File: src/rtl/hazard_stall_ctrl.sv
// ID-stage hazard detector and stall sequencer for the 5-stage MIPS core.
// Drives bubble select, PC/IF-ID write enables and IF/ID flush, and counts stall and flush events.
module hazard_stall_ctrl #(
    parameter int NB_REG = 5,
    parameter int NB_CNT = 32
) (
    input  logic              i_clk,
    input  logic              i_reset,
    input  logic              is_enable,
    input  logic [NB_REG-1:0] is_id_rs,
    input  logic [NB_REG-1:0] is_id_rt,
    input  logic              is_id_uses_rt,
    input  logic              is_id_branch,
    input  logic              is_id_jump_taken,
    input  logic              is_id_halt,
    input  logic              is_idex_MemRead,
    input  logic              is_idex_RegWrite,
    input  logic [NB_REG-1:0] is_idex_wreg,
    input  logic              is_exmem_MemRead,
    input  logic [NB_REG-1:0] is_exmem_wreg,
    output logic              os_ctrl_select,
    output logic              os_pc_write,
    output logic              os_ifid_write,
    output logic              os_ifid_flush,
    output logic              os_halted,
    output logic [NB_CNT-1:0] os_stall_count,
    output logic [NB_CNT-1:0] os_flush_count
);

    typedef enum logic [1:0] {
        ST_RUN    = 2'd0,
        ST_STALL2 = 2'd1,
        ST_HALT   = 2'd2
    } state_t;

    state_t            state_r;
    state_t            state_next_s;
    logic [NB_CNT-1:0] stall_count_r;
    logic [NB_CNT-1:0] flush_count_r;
    logic              h2_s;
    logic              h1_s;
    logic              stall_ev_s;
    logic              flush_ev_s;

    // Register 0 is hard-wired zero, so it can never be a true dependency.
    function automatic logic reg_match(input logic [NB_REG-1:0] r,
                                       input logic [NB_REG-1:0] rs,
                                       input logic [NB_REG-1:0] rt,
                                       input logic              uses_rt);
        return (r != {NB_REG{1'b0}}) && ((r == rs) || (uses_rt && (r == rt)));
    endfunction

    function automatic logic [NB_CNT-1:0] sat_inc(input logic [NB_CNT-1:0] v);
        return (v == {NB_CNT{1'b1}}) ? v : v + {{(NB_CNT-1){1'b0}}, 1'b1};
    endfunction

    // Hazard classification from the ID sources against in-flight EX/MEM destinations.
    always_comb begin
        logic ex_hit_s;
        logic mem_hit_s;
        ex_hit_s  = reg_match(is_idex_wreg, is_id_rs, is_id_rt, is_id_uses_rt);
        mem_hit_s = reg_match(is_exmem_wreg, is_id_rs, is_id_rt, is_id_uses_rt);
        h2_s = is_id_branch && is_idex_MemRead && ex_hit_s;
        h1_s = (is_idex_MemRead && ex_hit_s && !h2_s)
            || (is_id_branch && is_idex_RegWrite && !is_idex_MemRead && ex_hit_s)
            || (is_id_branch && is_exmem_MemRead && mem_hit_s);
    end

    // Next-state and pipeline-control outputs; everything defaults to frozen.
    always_comb begin
        state_next_s   = state_r;
        os_ctrl_select = 1'b0;
        os_pc_write    = 1'b0;
        os_ifid_write  = 1'b0;
        os_ifid_flush  = 1'b0;
        stall_ev_s     = 1'b0;
        flush_ev_s     = 1'b0;
        if (!i_reset) begin
            state_next_s = ST_RUN;
        end else if (!is_enable) begin
            state_next_s = state_r;
        end else begin
            case (state_r)
                ST_RUN: begin
                    // A halting instruction neither advances nor counts as a bubble.
                    if (is_id_halt) begin
                        state_next_s = ST_HALT;
                    end else if (h2_s) begin
                        stall_ev_s   = 1'b1;
                        state_next_s = ST_STALL2;
                    end else if (h1_s) begin
                        stall_ev_s   = 1'b1;
                    end else begin
                        os_ctrl_select = 1'b1;
                        os_pc_write    = 1'b1;
                        os_ifid_write  = 1'b1;
                        os_ifid_flush  = is_id_jump_taken;
                        flush_ev_s     = is_id_jump_taken;
                    end
                end
                ST_STALL2: begin
                    stall_ev_s   = 1'b1;
                    state_next_s = ST_RUN;
                end
                ST_HALT: begin
                    state_next_s = ST_HALT;
                end
                default: begin
                    state_next_s = ST_RUN;
                end
            endcase
        end
    end

    // State and saturating event counters, advanced only while enabled.
    always_ff @(posedge i_clk or negedge i_reset) begin
        if (!i_reset) begin
            state_r       <= ST_RUN;
            stall_count_r <= {NB_CNT{1'b0}};
            flush_count_r <= {NB_CNT{1'b0}};
        end else if (is_enable) begin
            state_r <= state_next_s;
            if (stall_ev_s) begin
                stall_count_r <= sat_inc(stall_count_r);
            end
            if (flush_ev_s) begin
                flush_count_r <= sat_inc(flush_count_r);
            end
        end else begin
            state_r       <= state_r;
            stall_count_r <= stall_count_r;
            flush_count_r <= flush_count_r;
        end
    end

    assign os_halted      = (state_r == ST_HALT);
    assign os_stall_count = stall_count_r;
    assign os_flush_count = flush_count_r;

endmodule

File: config.mk
export PLATFORM = ihp-sg13g2
export DESIGN_NAME = hazard_stall_ctrl
export DESIGN_NICKNAME = d
export VERILOG_FILES = /design/src/rtl/hazard_stall_ctrl.sv
export SDC_FILE = /design/constraint.sdc
export NUM_CORES = 1
export LEC_CHECK = 0
export BUFFER_PORTS_ARGS = -buffer_cell sg13g2_buf_2
export CORE_UTILIZATION = 35
export DETAILED_ROUTE_END_ITERATION = 16
export SLEW_MARGIN = 20
export SYNTH_ARGS = -nofsm -noshare
export SYNTH_HDL_FRONTEND = slang
export SYNTH_SLANG_ARGS = --single-unit
File: constraint.sdc
create_clock -name i_clk -period 3.7 [get_ports i_clk]
set_clock_uncertainty 0.15 [all_clocks]
set_input_delay 0.185 -clock i_clk [delete_from_list [all_inputs] [get_ports i_clk]]
set_output_delay 0.185 -clock i_clk [all_outputs]
set_load 0.01 [all_outputs]
File: ihp-sg13g2_excerpts/config.mk
# Excerpt of ihp-sg13g2/config.mk
# The design's config.mk overrides what is set with ?=.
export DONT_USE_CELLS += \
sg13g2_lgcp_1 \
sg13g2_sighold \
sg13g2_slgcp_1 \
sg13g2_dfrbp_2
export IO_PLACER_V ?= Metal2
export IO_PLACER_H ?= Metal3
export MIN_ROUTING_LAYER    ?= Metal2
export MAX_ROUTING_LAYER    ?= Metal5
File: ihp-sg13g2_excerpts/tech.lef
# Excerpt of ihp-sg13g2/lef/sg13g2_tech.lef
LAYER Metal2
  TYPE ROUTING ;
  DIRECTION VERTICAL ;
  PITCH 0.48 ;
  WIDTH 0.20 ;
END Metal2
LAYER Metal3
  TYPE ROUTING ;
  DIRECTION HORIZONTAL ;
  PITCH 0.42 ;
  WIDTH 0.20 ;
END Metal3
LAYER Metal4
  TYPE ROUTING ;
  DIRECTION VERTICAL ;
  PITCH 0.48 ;
  WIDTH 0.20 ;
END Metal4
LAYER Metal5
  TYPE ROUTING ;
  DIRECTION HORIZONTAL ;
  PITCH 0.42 ;
  WIDTH 0.20 ;
END Metal5
# Excerpt of ihp-sg13g2/lef/sg13g2_stdcell.lef
SITE CoreSite
  CLASS CORE ;
  SIZE 0.48 BY 3.78 ;
END CoreSite
File: ihp-sg13g2_excerpts/setRC.tcl
# Excerpt of ihp-sg13g2/setRC.tcl
# kohm/um and pF/um, for estimates until the routed wires are extracted.
set_layer_rc -layer Metal2 -resistance 2.53519E-03 -capacitance 1.69121E-04
set_layer_rc -layer Metal3 -resistance 1.54329E-03 -capacitance 1.82832E-04
set_layer_rc -layer Metal4 -resistance 6.31424E-04 -capacitance 1.66454E-04
set_layer_rc -layer Metal5 -resistance 6.84051E-04 -capacitance 8.57431E-05
set_wire_rc -signal -resistance 2.07259E-03 -capacitance 1.73072E-04
set_wire_rc -clock -resistance 2.48603E-03 -capacitance 1.44812E-04
File: ihp-sg13g2_excerpts/cells.lib
/* Excerpt of the cell library that the flow read, with its values unchanged. It holds, for a
   selection of cell families, the type with the most total area after synthesis of run 1. Some
   cells of the worst setup path after layout of run 1 are included. Delay tables are given for some
   arcs of that path, cut to the rows and columns near its slews and loads. Of an arc's conditions,
   only those that set its delay on the path are kept. The other tables are samples, cut to their
   first index points. Everything else is left out. */
/* ihp-sg13g2/lib/sg13g2_stdcell_typ_1p20V_25C.lib */
library (sg13g2_stdcell_typ_1p20V_25C) {
  delay_model : table_lookup;
  capacitive_load_unit (1,pf);
  leakage_power_unit : "1pW";
  time_unit : "1ns";
  voltage_unit : "1V";
  input_threshold_pct_fall : 50;
  input_threshold_pct_rise : 50;
  nom_temperature : 25;
  nom_voltage : 1.2;
  output_threshold_pct_fall : 50;
  output_threshold_pct_rise : 50;
  slew_lower_threshold_pct_fall : 20;
  slew_lower_threshold_pct_rise : 20;
  slew_upper_threshold_pct_fall : 80;
  slew_upper_threshold_pct_rise : 80;
  operating_conditions (sg13g2_stdcell_typ_1p20V_25C) {
    process : 1;
    temperature : 25;
    voltage : 1.2;
  }
  lu_table_template (TIMING_DELAY_7x7ds1) {
    variable_1 : input_net_transition;
    variable_2 : total_output_net_capacitance;
  }
  power_lut_template (passive_POWER_7x1ds1) {
    variable_1 : input_transition_time;
  }
  cell (sg13g2_dfrbpq_1) {
    area : 48.9888;
    cell_leakage_power : 510.516;
    pin (Q) {
      direction : "output";
      function : "IQ";
    }
    pin (CLK) {
      direction : "input";
      capacitance : 0.00276968;
      internal_power () {
        rise_power (passive_POWER_7x1ds1) {
          index_1 ("0.0186, 0.0966, 0.174");
          values ( \
            "0.0110468, 0.0106605, 0.0106869" \
          );
        }
      }
    }
    pin (D) {
      direction : "input";
      capacitance : 0.00141962;
    }
    pin (RESET_B) {
      direction : "input";
      capacitance : 0.00508666;
    }
    ff (IQ,IQN) {
      clear : "RESET_B'";
      clocked_on : "CLK";
      next_state : "D";
    }
  }
  cell (sg13g2_dlygate4sd3_1) {
    area : 16.3296;
    pin (X) {
      direction : "output";
      function : "A";
      timing () {
        related_pin : "A";
        timing_sense : positive_unate;
        timing_type : combinational;
        cell_rise (TIMING_DELAY_7x7ds1) {
          index_1 ("0.0186, 0.0966");
          index_2 ("0.001, 0.0234");
          values ( \
            "0.345051, 0.422955", \
            "0.385669, 0.463611" \
          );
        }
      }
    }
    pin (A) {
      direction : "input";
      capacitance : 0.00150175;
    }
  }
  cell (sg13g2_nand3_1) {
    area : 9.072;
    cell_leakage_power : 87.1848;
    pin (Y) {
      direction : "output";
      function : "!(A*B*C)";
    }
    pin (A) {
      direction : "input";
      capacitance : 0.00287977;
    }
    pin (B) {
      direction : "input";
      capacitance : 0.00300949;
    }
    pin (C) {
      direction : "input";
      capacitance : 0.00297917;
    }
  }
  cell (sg13g2_nand4_1) {
    area : 10.8864;
    pin (Y) {
      direction : "output";
      function : "!(A*B*C*D)";
      timing () {
        related_pin : "D";
        timing_sense : negative_unate;
        timing_type : combinational;
        cell_fall (TIMING_DELAY_7x7ds1) {
          index_1 ("0.0966, 0.174");
          index_2 ("0.001, 0.0234, 0.039");
          values ( \
            "0.108794, 0.289985, 0.412895", \
            "0.1265, 0.313436, 0.436884" \
          );
        }
      }
    }
    pin (A) {
      direction : "input";
      capacitance : 0.00287103;
    }
    pin (B) {
      direction : "input";
      capacitance : 0.00301034;
    }
    pin (C) {
      direction : "input";
      capacitance : 0.00302907;
    }
    pin (D) {
      direction : "input";
      capacitance : 0.00299934;
    }
  }
  cell (sg13g2_nor2b_1) {
    area : 9.072;
    pin (Y) {
      direction : "output";
      function : "!(A+!B_N)";
      timing () {
        related_pin : "B_N";
        timing_sense : positive_unate;
        timing_type : combinational;
        cell_rise (TIMING_DELAY_7x7ds1) {
          index_1 ("0.0186, 0.0966");
          index_2 ("0.001, 0.0234, 0.039");
          values ( \
            "0.0718906, 0.203199, 0.292994", \
            "0.105429, 0.236985, 0.327056" \
          );
        }
      }
    }
    pin (A) {
      direction : "input";
      capacitance : 0.00292348;
    }
    pin (B_N) {
      direction : "input";
      capacitance : 0.00226593;
    }
  }
  cell (sg13g2_nor3_1) {
    area : 9.072;
    pin (Y) {
      direction : "output";
      function : "!(A+B+C)";
      timing () {
        related_pin : "C";
        timing_sense : negative_unate;
        timing_type : combinational;
        cell_rise (TIMING_DELAY_7x7ds1) {
          index_1 ("0.0966, 0.174");
          index_2 ("0.001, 0.0234, 0.039");
          values ( \
            "0.079928, 0.28532, 0.42247", \
            "0.0963977, 0.315647, 0.452484" \
          );
        }
      }
    }
    pin (A) {
      direction : "input";
      capacitance : 0.00301098;
    }
    pin (B) {
      direction : "input";
      capacitance : 0.00302226;
    }
    pin (C) {
      direction : "input";
      capacitance : 0.00289876;
    }
  }
  cell (sg13g2_nor4_2) {
    area : 21.7728;
    pin (Y) {
      direction : "output";
      function : "!(A+B+C+D)";
      timing () {
        related_pin : "D";
        timing_sense : negative_unate;
        timing_type : combinational;
        cell_rise (TIMING_DELAY_7x7ds1) {
          index_1 ("0.0186, 0.0966, 0.174");
          index_2 ("0.001, 0.0468, 0.078");
          values ( \
            "0.0622659, 0.339914, 0.524625", \
            "0.0865372, 0.365531, 0.550956", \
            "0.10441, 0.392836, 0.578081" \
          );
        }
      }
    }
    pin (A) {
      direction : "input";
      capacitance : 0.00575888;
    }
    pin (B) {
      direction : "input";
      capacitance : 0.00571716;
    }
    pin (C) {
      direction : "input";
      capacitance : 0.00567206;
    }
    pin (D) {
      direction : "input";
      capacitance : 0.00553397;
    }
  }
  cell (sg13g2_xnor2_1) {
    area : 14.5152;
    cell_leakage_power : 194.767;
    pin (Y) {
      direction : "output";
      function : "!(A^B)";
      timing () {
        related_pin : "B";
        timing_sense : positive_unate;
        timing_type : combinational;
        when : "A";
        cell_fall (TIMING_DELAY_7x7ds1) {
          index_1 ("0.0186, 0.0966, 0.174");
          index_2 ("0.001, 0.0234, 0.039");
          values ( \
            "0.0719399, 0.16319, 0.226812", \
            "0.103958, 0.197621, 0.261463", \
            "0.124748, 0.219568, 0.283388" \
          );
        }
      }
    }
    pin (A) {
      direction : "input";
      capacitance : 0.00562179;
    }
    pin (B) {
      direction : "input";
      capacitance : 0.00508831;
    }
  }
}
* Cells and area after synthesis of run 1, for the excerpt's cell types
** Cells by type
- dfrbpq_1 :: count 66, area 3233.3 um^2
- xnor2_1 :: count 55, area 798.3 um^2
- nand3_1 :: count 35, area 317.5 um^2
- nand4_1 :: count 28, area 304.8 um^2
- nor3_1 :: count 9, area 81.6 um^2
- nor4_2 :: count 2, area 43.5 um^2
- nor2b_1 :: count 3, area 27.2 um^2
- other types (21) :: count 138, area 1407.9 um^2
- total :: count 336, area 6214.2 um^2

* Slew, load and delay along the final worst setup path of run 1
Extracted parasitics: loads include the wires, and delays are computed at the effective capacitance, not at the whole load.
** Launch
- Path kind :: input to register
- Arrival at the input port :: 0.1850 ns
** Arcs
- dlygate4sd3_1 :: timing arc A->X, transitions rise->rise, wire delay to the input 0.0000 ns, input slew 0.0000 ns, fanout 1, load capacitance 0.0052 pF, arc delay 0.3500 ns, output arrival 0.5350 ns
- buf_2 :: timing arc A->X, transitions rise->rise, wire delay to the input 0.0001 ns, input slew 0.0422 ns, fanout 6, load capacitance 0.0312 pF, arc delay 0.1136 ns, output arrival 0.6486 ns
- nor2b_1 :: timing arc B_N->Y, transitions rise->rise, wire delay to the input 0.0004 ns, input slew 0.0730 ns, fanout 2, load capacitance 0.0080 pF, arc delay 0.1361 ns, output arrival 0.7851 ns
- nand2_1 :: timing arc B->Y, transitions rise->fall, wire delay to the input 0.0000 ns, input slew 0.0845 ns, fanout 4, load capacitance 0.0159 pF, arc delay 0.1247 ns, output arrival 0.9098 ns
- nor3_1 :: timing arc C->Y, transitions fall->rise, wire delay to the input 0.0002 ns, input slew 0.1042 ns, fanout 2, load capacitance 0.0076 pF, arc delay 0.1424 ns, output arrival 1.0524 ns
- nand2_1 :: timing arc B->Y, transitions rise->fall, wire delay to the input 0.0001 ns, input slew 0.1380 ns, fanout 1, load capacitance 0.0059 pF, arc delay 0.0925 ns, output arrival 1.1450 ns
- nor4_2 :: timing arc D->Y, transitions fall->rise, wire delay to the input 0.0000 ns, input slew 0.0569 ns, fanout 6, load capacitance 0.0286 pF, arc delay 0.2418 ns, output arrival 1.3868 ns
- buf_1 :: timing arc A->X, transitions rise->rise, wire delay to the input 0.0006 ns, input slew 0.2885 ns, fanout 5, load capacitance 0.0233 pF, arc delay 0.1937 ns, output arrival 1.5811 ns
- buf_1 :: timing arc A->X, transitions rise->rise, wire delay to the input 0.0004 ns, input slew 0.1030 ns, fanout 8, load capacitance 0.0376 pF, arc delay 0.1905 ns, output arrival 1.7720 ns
- nand4_1 :: timing arc D->Y, transitions rise->fall, wire delay to the input 0.0004 ns, input slew 0.1587 ns, fanout 1, load capacitance 0.0081 pF, arc delay 0.1816 ns, output arrival 1.9540 ns
- xnor2_1 :: timing arc B->Y, transitions fall->fall, wire delay to the input 0.0001 ns, input slew 0.1392 ns, fanout 1, load capacitance 0.0044 pF, arc delay 0.1296 ns, output arrival 2.0837 ns
** At the end point
- Arrival :: 2.0837 ns
- Required time :: 3.7606 ns
- Path slack :: 1.6768 ns

==> results.yml, run 1 <==
worst_setup_path:
  cp-start-kind: "input port"
  cp-startpoint: "i_reset"
  timing.critical_path.buf_inv: 4
  rr_startpoint: "os_flush_count[1]"
  rrSetupSlack_ps: 1700
  worstPathRequired_ps: 3760
  crit_path_end: "os_flush_count[15]"
  critPathMaxFanout: 8
  crit_chain: "dlygate4sd3_1, buf_2, nor2b_1, nand2_1, nor3_1, nand2_1, nor4_2, buf_1, buf_1, nand4_1, xnor2_1"
  crit_arrival_ps: 2080
  r2r_cells: 9
  worstSetupPathType: "in2reg"
  cpLargestDelayFamily: "simple AND/OR/NAND/NOR gates"
  reg2reg_to: "os_flush_count[15]"
  cp-end-kind: "flip-flop"
  crit_cells: 11
  slowest_delay_ps: 350
  cp_slowest_cell: "dlygate4sd3_1"
floorplan:
  initial_core_util: 0.364
  ios: 99
  die-area_um2: 28300
  coreArea_um2: 17100
  well_tap_count: 0
  die_y_um: 168
  dieWidth_um: 168
  num_rows: 34
synth:
  ys_warn_count: 1
  syn-num-nets: 366
  synth_cell_types: 28
  netlist_area_um2: 6210
  synth_top_area_share: 0.520
  synth_area_per_cell_um2: 18.5
  yosysTopAreaCell: "dfrbpq_1"
  yosys-top-cells-area: "dfrbpq_1 (52%), xnor2_1 (13%), nand3_1 (5.1%), nand4_1 (4.9%), xor2_1 (4.9%)"
  yosysSeqAreaShare: 0.520
  netlist_instances: 336
  ys_seq_elements: 66
run_status:
  status: "complete, but fails checks"
  failed_checks: "max-fanout violations"
grt:
  grt_pass1_vias: 2989
  antenna_found_initial: 0
  grt_start_max_net_pins: 17
  grt-ovfl-total: 0
  grt_pass1_wl_um: 19800
  grt_usage: 0.0615
layout:
  diodes: 0
  final_core_util: 0.451
  final-instance-count-excl-fill: 479
  syn2layout_area_growth_pct: 24.0
  drive_gt1_frac: 0.246
  nNetsFinal: 497
clock_network:
  cts-root-buf: "buf_4"
  clk_latency_ps: 330
  cts-hold-fix-buffers: 5
  ctsResizeCount: 0
  tritoncts: "done"
  clkTransAtPathRegs_ps: 30
  clkSinkCount: 66
  htreeDepth: 4
  cts_buffer_depth: 2
  cts_buffers: 17
  cts_setup_buffers: 0
sta:
  slew_headroom: 0.872
  slew_violations: 0
  fmax_mhz: 494
  fin_setup_tns_ps: 0
  rsz0062_at_grt: "no"
  fin_crit_ps: 2020
  hold_slack_ps: 139
  final-hold-violation-count: 0
  finalCritPeriodShare: 0.547
  worst_slew_pin_slew_ps: 320
  finalSetupViolations: 0
  drv_fanout: 1
placement:
  io_buffers: 98
  dp.final_hpwl_um: 9510
  globalplace.congestion: 0.585
  dpl.cell_count: 443
hold_path:
  hold_class: "reg2reg"
detailed_routing:
  vias: 2796
  wl_per_cell_um: 25.5
  ant_nets: 0
  drtPass1Iterations: 4
  via_per_inst: 5.84
  drc: 0
  wirelength_um: 12200
  drtIter0Drc: 133
power:
  p_total_mw: 1.65
  power.density_nw_per_um2: 214
  p_leak_nw: 628
  ir_worst_vdd_v: 0.00261
flow_run:
  maxCapViolCount: 0
## area by class of cell
cell class                 count  area, µm²
fill                        1030       9380
sequential                    66       3230
multi-input combinational    245       2810
timing repair buffer         125       1130
clock buffer                  17        392
clock inverter                14       76.2
inverter                      12       65.3
## worst min-delay path by stage
stage	from	endpoint	slack, ps	cells past startpoint
2_1_floorplan	is_enable	state_r[0]	100	1
4_1_cts	os_flush_count[3]	os_flush_count[3]	140	1
3_5_place_dp	os_flush_count[3]	os_flush_count[3]	130	1
5_1_grt	os_flush_count[14]	os_flush_count[14]	160	1
6_report	os_flush_count[3]	os_flush_count[3]	140	1
3_3_place_gp	os_flush_count[3]	os_flush_count[3]	130	1
## flip-flops by register name (all words and copies together) (netlist names)
register,cells
os_flush_count,32
state_r,2
os_stall_count,32
## synth_stat cells (all sizes together)
cell type	number
a221oi	2
dfrbpq	66
nor4	7
nand2	20
buf	13
and3	5
nand4	28
xnor2	55
nor2	10
a21o	1
mux2	3
or3	1
and2	17
nor3	9
nand3	35
nand3b	2
nand2b	2
inv	12
o21ai	2
or2	3
nor2b	3
and4	12
a21oi	4
a22oi	3
xor2	21
## power by group
part / internal [mW] / switching, mW / total [mW]
clock network: 0.337 / 0.216 / 0.554
registers: 0.993 / 0.0173 / 1.01
logic: 0.0420 / 0.0425 / 0.0845
## stage by stage
step | worst slack [ps] | instance area (µm²)
2_1_floorplan | 2110 | 6210
3_3_place_gp | 1660 | 7160
3_5_place_dp | 1600 | 7160
4_1_cts | 1640 | 7710
5_1_grt | 1470 | 7710
6_report | 1680 | 7710
## routing by layer
layer / part of all wire / vias up / global-route usage / routed length, µm
Metal2: 0.56 / 1267 / 0.157 / 6820
Metal3: 0.43 / 25 / 0.0957 / 5310
Metal4: 0.0092 / 0 / 0 / 112
Metal5: 0 / - / 0 / 0
Metal1: - / 1504 / - / -
## logic make-up after synthesis
kind of cell,synth area share
simple gates,0.245
xor+xnor,0.178
flops,0.520
buf+inv,0.0277
compound gates,0.0207
mux,0.00876
## cells in the final DEF, fill, tap and decap left out, types with 12 or more instances in the layout
cell,netlist,final
and4_1,12,12
xnor2_1,55,55
and2_1,17,17
nand3_1,35,35
dfrbpq_1,66,66
nand2_1,20,20
buf_1,6,22
inv_1,12,26
nand4_1,28,28
buf_8,0,16
buf_2,7,98
xor2_1,21,21
Power figures use the tool's default switching activity.
==> run 2, diff against run 1 <==
==> constraint.sdc (replaced) <==
create_clock -name i_clk -period 2 [get_ports i_clk]
set_clock_uncertainty 0.15 [all_clocks]
set_input_delay 0.1 -clock i_clk [delete_from_list [all_inputs] [get_ports i_clk]]
set_output_delay 0.1 -clock i_clk [all_outputs]
set_load 0.01 [all_outputs]
==> results.yml, run 2 (same netlist as run 1, synthesis figures left out) <==
layout:
  final_core_util: 0.453
  diodes: 0
  nNetsFinal: 501
  syn2layout_area_growth_pct: 24.5
  final_cell_mix: "buf_2 (99), dfrbpq_1 (66), xnor2_1 (55)"
  drive_gt1_frac: 0.246
  layout_commonest_cell: "buf_2"
grt:
  grt_pass1_wl_um: 19900
  grt_pass1_vias: 3000
  antenna_found_initial: 0
  grt-ovfl-total: 0
  grt_start_max_net_pins: 17
  grt_usage: 0.0620
clock_network:
  clkTransAtPathRegs_ps: 30
  cts_setup_buffers: 0
  ctsResizeCount: 0
  cts_buffers: 17
  htreeDepth: 4
  tritoncts: "done"
  clk_latency_ps: 330
  cts-root-buf: "buf_4"
  cts_buffer_depth: 2
  clkSinkCount: 66
sta:
  final-hold-violation-count: 0
  rsz0062_at_grt: "no"
  slew_headroom: 0.870
  finalSetupViolations: 0
  finalCritPeriodShare: 0.907
  worst_slew_pin_slew_ps: 325
  drv_fanout: 1
  fmax_mhz: 551
  fin_setup_tns_ps: 0
  slew_violations: 0
  fin_crit_ps: 1810
detailed_routing:
  vias: 2774
  wl_per_cell_um: 25.4
  ant_nets: 0
  via_per_inst: 5.74
  drtPass1Iterations: 4
  wirelength_um: 12300
  drc: 0
  drtIter0Drc: 135
worst_setup_path:
  worstPathRequired_ps: 2060
  cp-start-kind: "flip-flop"
  cp_slowest_cell: "nor4_2"
  slowest_delay_ps: 260
  cp-startpoint: "os_flush_count[1]"
  cp-end-kind: "flip-flop"
  r2r_cells: 8
  crit_arrival_ps: 1870
  crit_chain: "and4_1, and2_1, and4_1, nor2b_1, nor4_2, buf_1, and4_1, xor2_1"
  crit_top_cell: "and4_1"
  critPathMaxFanout: 8
  rr_startpoint: "os_flush_count[1]"
  worstSetupPathType: "reg2reg"
  rrSetupSlack_ps: 190
power:
  netSwitchingPower_uw: 510
  power.internal_mw: 2.54
  ir_worst_vdd_v: 0.00315
  p_leak_nw: 627
  switching_share: 0.167
  clockPowerShare: 0.334
  seqPwrFrac: 0.613
  power.density_nw_per_um2: 394
  power_frac_comb: 0.052
  p_total_mw: 3.05
floorplan:
  die-area_um2: 28300
  ios: 99
  dieWidth_um: 168
  coreArea_um2: 17100
  num_rows: 34
  well_tap_count: 0
  initial_core_util: 0.364
  die_y_um: 168
hold_path:
  hp-start: "is_idex_MemRead"
  hold_path_depth: 6
  hold_class: "in2reg"
run_status:
  status: "complete, but fails checks"
  failed_checks: "max-fanout violations"
placement:
  io_buffers: 98
  dp.final_hpwl_um: 9770
  globalplace.congestion: 0.597
flow_run:
  maxCapViolCount: 0
==> run 2: repair_timing <==
action,4_1_cts,5_1_grt
endpoints found under the hold margin,8,0
endpoints found under the setup margin,0,2
hold buffers,5,0
==> run 2: worst paths after layout <==
check,end
max reg2reg,os_flush_count[3]
max,os_flush_count[3]
min reg2reg,os_flush_count[14]
min in group asynchronous,os_stall_count[7]
max in group asynchronous,os_flush_count[2]
min,os_flush_count[4]
==> run 2: routing by layer <==
layer,routed length (µm),up-vias,track usage
Metal5,0,-,0
Metal4,244,0,0.00161
Metal3,5150,42,0.0924
Metal2,6880,1225,0.162
Metal1,-,1507,-
==> run 2: power groups by stage <==
stage / registers [mW] / clock network (mW) / logic (mW)
after floorplan: 1.89 / 0 / 0.0527
after global placement: 1.89 / 0 / 0.152
after detailed placement: 1.89 / 0 / 0.156
after CTS: 1.87 / 1.04 / 0.162
after global routing: 1.87 / 1.10 / 0.175
final: 1.87 / 1.02 / 0.160
==> run 2: area by class of cell <==
| type | instances | area, µm² |
|---|---|---|
| Inverter | 12 | 65.3 |
| Sequential cell | 66 | 3230 |
| Clock buffer | 17 | 392 |
| Clock inverter | 14 | 76.2 |
| Timing Repair Buffer | 129 | 1160 |
| Multi-Input combinational cell | 245 | 2810 |
| Fill cell | 1022 | 9350 |
==> run 2: stage by stage <==
step           hold slack [ps]  worst slack, ps  cell area (µm²)  std cells
6_report                  92.5              186             7740        483
5_1_grt                    124             11.1             7740        483
4_1_cts                   92.2              129             7740        483
3_5_place_dp               122              141             7190        447
3_3_place_gp               118              146             7190        447
2_1_floorplan             18.9              410             6210        336
==> run 2: worst max-delay path: cells and delay by family, from the launching register on <==
| kind | cells | cell delay, ps |
|---|---|---|
| xor gates and xnor gates | 1 | 90 |
| buffers and inverters | 1 | 230 |
| DFF | 1 | 220 |
| and+or+nand+nor | 6 | 1000 |
